<file path="config.mk">
export PLATFORM = ihp-sg13g2
export DESIGN_NAME = multiplication_unit
export DESIGN_NICKNAME = d
export VERILOG_FILES = /design/src/rtl/multiplication_unit_pkg.sv /design/src/rtl/multiplication_unit.sv
export SDC_FILE = /design/constraint.sdc
export NUM_CORES = 1
export LEC_CHECK = 0
export ABC_CLOCK_PERIOD_IN_PS = 2490
export BUFFER_PORTS_ARGS = -buffer_cell sg13g2_buf_2
export CELL_PAD_IN_SITES_DETAIL_PLACEMENT = 1
export CELL_PAD_IN_SITES_GLOBAL_PLACEMENT = 1
export CORE_MARGIN = 18
export CORE_UTILIZATION = 48
export CTS_CLUSTER_DIAMETER = 120
export DETAILED_ROUTE_END_ITERATION = 12
export PLACE_DENSITY = 0.91
export REMOVE_ABC_BUFFERS = 1
export SLEW_MARGIN = 20
export SYNTH_ARGS = -nofsm -noshare
export SYNTH_HDL_FRONTEND = slang
export SYNTH_SLANG_ARGS = --single-unit
export TNS_END_PERCENT = 1
</file>
<file path="constraint.sdc">
create_clock -name clk_i -period 2.49 [get_ports clk_i]
set_input_delay 0.1245 -clock clk_i [delete_from_list [all_inputs] [get_ports clk_i]]
set_output_delay 0.1245 -clock clk_i [all_outputs]
set_load 0.02 [all_outputs]
</file>
<file path="src/rtl/multiplication_unit_pkg.sv">
// Shared definitions for the RV32M multiply/divide units.
// - islem_t : operation select, equal to funct3[1:0]. The division unit uses
//             the same encodings for DIV/DIVU/REM/REMU.
// - durum_t : multiplier FSM states (idle, iterate, sign-fix).
package multiplication_unit_pkg;

  typedef enum logic [1:0] {
    ISLEM_MUL    = 2'b00,
    ISLEM_MULH   = 2'b01,
    ISLEM_MULHSU = 2'b10,
    ISLEM_MULHU  = 2'b11
  } islem_t;

  typedef enum logic [1:0] {
    BOS     = 2'b00,
    HESAPLA = 2'b01,
    DUZELT  = 2'b10
  } durum_t;

endpackage

</file>
<file path="src/rtl/multiplication_unit.sv">
// Iterative radix-2 shift-add multiplier for RV32M MUL/MULH/MULHSU/MULHU.
// Operands are reduced to magnitudes at accept time, multiplied unsigned over
// XLEN cycles, and the sign is re-applied in a final fix-up cycle. Latency is
// fixed: bitti_o pulses XLEN+2 cycles after the accept cycle.
// Ports:
//   clk_i       clock
//   rst_i       synchronous active-high reset; aborts any operation in flight
//   basla_i     start request, honoured only while idle
//   islem_i     operation select (00 MUL, 01 MULH, 10 MULHSU, 11 MULHU)
//   carpilan_i  operand 1 (rs1), sampled only in the accept cycle
//   carpan_i    operand 2 (rs2), sampled only in the accept cycle
//   sonuc_o     registered result, held until the next result
//   bitti_o     one-cycle done pulse, sonuc_o valid in that cycle
//   mesgul_o    high while an operation is in progress
module multiplication_unit
  import multiplication_unit_pkg::*;
#(
  parameter int XLEN = 32
) (
  input  logic            clk_i,
  input  logic            rst_i,
  input  logic            basla_i,
  input  logic [1:0]      islem_i,
  input  logic [XLEN-1:0] carpilan_i,
  input  logic [XLEN-1:0] carpan_i,
  output logic [XLEN-1:0] sonuc_o,
  output logic            bitti_o,
  output logic            mesgul_o
);

  localparam int CW = $clog2(XLEN);

  durum_t            durum, durum_next;
  islem_t            islem_q;
  logic [XLEN-1:0]   carpilan_q;
  logic [XLEN-1:0]   carpan_q;
  logic              isaret;
  logic [2*XLEN-1:0] acc;
  logic [CW-1:0]     sayac;

  logic              isaretli1, isaretli2, neg1, neg2;
  logic [XLEN-1:0]   abs1, abs2;
  logic [XLEN:0]     toplam;
  logic [2*XLEN-1:0] urun;

  // Operand conditioning. The magnitude of the most negative value fits in
  // XLEN unsigned bits, so no extra width is needed here.
  always_comb begin
    isaretli1 = (islem_t'(islem_i) != ISLEM_MULHU);
    isaretli2 = (islem_t'(islem_i) inside {ISLEM_MUL, ISLEM_MULH});
    neg1      = isaretli1 & carpilan_i[XLEN-1];
    neg2      = isaretli2 & carpan_i[XLEN-1];
    abs1      = neg1 ? (-carpilan_i) : carpilan_i;
    abs2      = neg2 ? (-carpan_i)   : carpan_i;
  end

  // One iteration: conditional add into the upper half with carry kept,
  // then {carry, acc, multiplier} shifts right by one.
  always_comb begin
    toplam = {1'b0, acc[2*XLEN-1:XLEN]} + (carpan_q[0] ? {1'b0, carpilan_q} : '0);
    urun   = isaret ? (-acc) : acc;
  end

  always_ff @(posedge clk_i) begin
    if (rst_i) durum <= BOS;
    else       durum <= durum_next;
  end

  always_comb begin
    durum_next = durum;
    case (durum)
      BOS:     if (basla_i) durum_next = HESAPLA;
      HESAPLA: if (sayac == '0) durum_next = DUZELT;
      DUZELT:  durum_next = BOS;
      default: durum_next = BOS;
    endcase
  end

  always_ff @(posedge clk_i) begin
    if (rst_i) begin
      islem_q    <= ISLEM_MUL;
      carpilan_q <= '0;
      carpan_q   <= '0;
      isaret     <= 1'b0;
      acc        <= '0;
      sayac      <= '0;
      sonuc_o    <= '0;
      bitti_o    <= 1'b0;
    end else begin
      bitti_o <= 1'b0;
      case (durum)
        BOS: begin
          if (basla_i) begin
            islem_q    <= islem_t'(islem_i);
            carpilan_q <= abs1;
            carpan_q   <= abs2;
            isaret     <= neg1 ^ neg2;
            acc        <= '0;
            sayac      <= CW'(XLEN - 1);
          end
        end
        HESAPLA: begin
          acc      <= {toplam, acc[XLEN-1:1]};
          carpan_q <= {acc[0], carpan_q[XLEN-1:1]};
          sayac    <= sayac - 1'b1;
        end
        DUZELT: begin
          sonuc_o <= (islem_q == ISLEM_MUL) ? urun[XLEN-1:0] : urun[2*XLEN-1:XLEN];
          bitti_o <= 1'b1;
        end
        default: ;
      endcase
    end
  end

  assign mesgul_o = (durum != BOS);

endmodule
</file>
==> metrics.txt <==
Routed WL 57340 um; fmax 0.4065 GHz; Clk pwr share 0.374; Worst Path Arrival 2.69 ns; status finished, violations left; Metal4 WL post-DR 2796 um; setup TNS 0 ns; Filler cells 3443; min Tclk post-route 2.460 ns; hold depth 3; post-synth top area share 0.3606; nature of the critical path endpoint register; global-route wire length before repair 89090 um; r2r startpoint carpan_q[0]$_SDFFE_PP0P_; clock latency on the worst-skew pair 0.38 ns; clock sinks 171; Worst path slowest cell dfrbpq_2; HP Start carpilan_i[19]; CTS Buf Count 49; Residual DRC 0; routed length per placed instance 27.49 um; WS Path Type register to register; CP startpoint kind register; number of diodes 0; Hold EP carpilan_q[19]$_SDFFE_PP0P_; post-layout util 0.5691; CP Cell Sequence buf_1 > a21o_1 > and3_2 > nand3_1 > nor4_1 > a22oi_1 > buf_4 > or3_1 > a22oi_1 > or3_1 > o21ai_1 > nand2_1 > a21o_1 > a22oi_1 > nor3_1; Worst-path clk slew 0.03 ns; cells after synthesis 1789; # setup viols final 0; CTS tree done; worst endpoint required time 2.72 ns; area occupied by registers 0.008379 mm2; pin count of the biggest net entering global routing 17; maximum clock insertion buffer count 3; sequential power share 0.514; worst vdd ir 0.004427 V; max-slew violations 0; routability cong. 0.5287; FF-to-FF End acc[63]$_SDFFE_PP0P_; Setup Skew 0.01059 ns; area of the multi-input gates 0.01254 mm2; Placeable Area 0.04726 mm2; RSZ-0062 raised after global routing yes; router iterations before antenna repair 5; P_leak 1169 nW; worst-case reg-to-reg path depth 15; Nets 2146; Slew @ Worst Pin 0.3984 ns; syn avg cell area 12.99 um2; area grow syn2layout 15.75%; vias in the first global route 13.05k; Final Cycle Share 0.9880; Die Area 0.06555 mm2; wl on Metal2 31060 um; Die W 256.0 um; hpwl dp 42610 um; Tapcells 0; Die H 256.0 um; routed wl Metal3 23460 um; Starting Density 0.4917; I/O Pins 103; initial antenna violation count 0; top_reg_cell synth dfrbpq_1; Worst Hold Class primary input to register; total gr overflow 0; Post-Syn Area 0.02324 mm2; CTS HTree Levels 5; max-fanout violation count 1; Cells after DPL 1991; gr usage total 0.1133; dpl ws -0.1721 ns; synth top area cells dfrbpq_1, buf_1, nor2_1; number of port buffers 102; Yosys warning total 1; Pwr per Cell Area 286.5 mW/mm2; CP Max Fanout 7; Total Power 7.706 mW; Top cell by count, worst path a22oi_1; failing checks fanout limit; MaxCap Viol Count 0; Comb pwr share 0.112; share of cells above drive strength 1 0.09204; Yosys cell types 36; vias per cell 6.276; Iter 0 DRT Violations 901; largest area contributor in the netlist dfrbpq_1; crit-path max cell delay 0.23 ns; Max-slew headroom 0.8411; Internal Power 6.098 mW; Final Worst Setup Slack 0.02991 ns; post-route ant nets 0; worst hold margin 0.02483 ns; design area 0.02690 mm2; Critical Path Stages 15; placed cell areas 0.02476 mm2; CP delay by family, top simple AND/OR/NAND/NOR gates; Buf/Inv on CP 2; R2R Setup Slk 0.03 ns; Root Driver buf_8; row count 57; Final Hold Viols 0; DR vias 13.09k; Sw Share 0.2085; switching pwr 1.606 mW; sequential share of the synthesized area 0.3606; flops & latches, synth 171; Finished Layout Cells 2086
==> layout make-up <==
type                            instances  share of cell area
Clock inverter                         11            0.002226
Timing Repair Buffer                  311              0.1013
Sequential cell                       171              0.3115
Multi-Input combinational cell       1291              0.4663
Inverter                               82             0.01659
Clock buffer                           49             0.05592
Tie cell                              171             0.04614
==> cells in the mapped netlist, types with 31 or more instances <==
cell type / count
buf_1: 205
nor2_1: 196
nand2_1: 194
dfrbpq_1: 171
o21ai_1: 156
a21oi_1: 137
a22oi_1: 113
xnor2_1: 90
inv_1: 82
nor3_1: 74
nand3_1: 54
xor2_1: 44
and2_1: 42
or2_1: 31
==> worst max path at each step <==
stage	start	to	slack [ns]
after global placement	carpilan_i[0]	carpilan_q[31]$_SDFFE_PP0P_	-0.02
final	carpan_q[0]$_SDFFE_PP0P_	acc[63]$_SDFFE_PP0P_	0.03
after detailed placement	carpilan_i[0]	carpilan_q[31]$_SDFFE_PP0P_	-0.17
after CTS	carpan_q[0]$_SDFFE_PP0P_	acc[63]$_SDFFE_PP0P_	0.05
after global routing	carpan_q[0]$_SDFFE_PP0P_	acc[63]$_SDFFE_PP0P_	-0.15
after floorplan	carpan_q[0]$_SDFFE_PP0P_	acc[62]$_SDFFE_PP0P_	-0.37
==> per-layer routing <==
layer   up-vias  global-route usage  part of all wire
Metal5        -                   0           0.00031
Metal4        4            0.002842             0.049
Metal3      465              0.1643              0.41
Metal2     6085              0.3007              0.54
Metal1     6537                   -                 -
==> placed cells by master, fill, tap and decap left out, types with 90 or more instances in the layout <==
master / n
nor2_1: 195
nand2_1: 194
tiehi: 171
dfrbpq_1: 170
buf_1: 170
o21ai_1: 156
a21oi_1: 136
a22oi_1: 113
buf_2: 112
inv_1: 93
xnor2_1: 90
==> flip-flops by register name, summed over array words and instances (netlist names) <==
name        count
sayac           5
bitti_o         1
islem_q         2
acc            64
sonuc_o        32
durum           2
carpilan_q     32
carpan_q       32
isaret          1
==> worst reg2reg max path: stages, from the launching register on <==
cell      delay (ns)
dfrbpq_2        0.23
buf_1           0.11
a21o_1          0.11
and3_2          0.16
nand3_1         0.11
nor4_1          0.21
a22oi_1         0.13
buf_4           0.12
or3_1           0.22
a22oi_1         0.14
or3_1           0.17
o21ai_1         0.12
nand2_1         0.09
a21o_1          0.17
a22oi_1         0.10
nor3_1          0.12
==> power by group through the flow <==
stage	logic (mW)	registers, mW	clock network, mW
after floorplan	0.465	3.99	0
after global placement	0.767	3.98	0
after detailed placement	0.799	3.99	0
after CTS	0.841	3.96	2.90
after global routing	0.958	3.97	3.04
final	0.866	3.96	2.88
==> timing repair <==
item | 4_1_cts | 5_1_grt
gates resized for setup | 2 | 11
hold endpoints to repair | 25 | 0
setup endpoints to repair | 2 | 24
setup buffers | 0 | 11
hold buffers | 24 | 0
pin swaps | 0 | 15
==> kinds of logic (layout without fill, tap and decap cells) <==
kind of cell              Yosys count  count (layout)  share of synthesized area
DFF                               171             171                     0.3606
AOI/OAI and AO/OA                 447             447                     0.1910
muxes                               6               6                   0.004686
and+or+nand+nor                   704             704                     0.2575
xor gates and xnor gates          134             134                    0.08372
buffers and inverters             326             453                     0.1022
other                               1             171                  0.0003124
No activity file was read; power rests on OpenSTA's default activity.
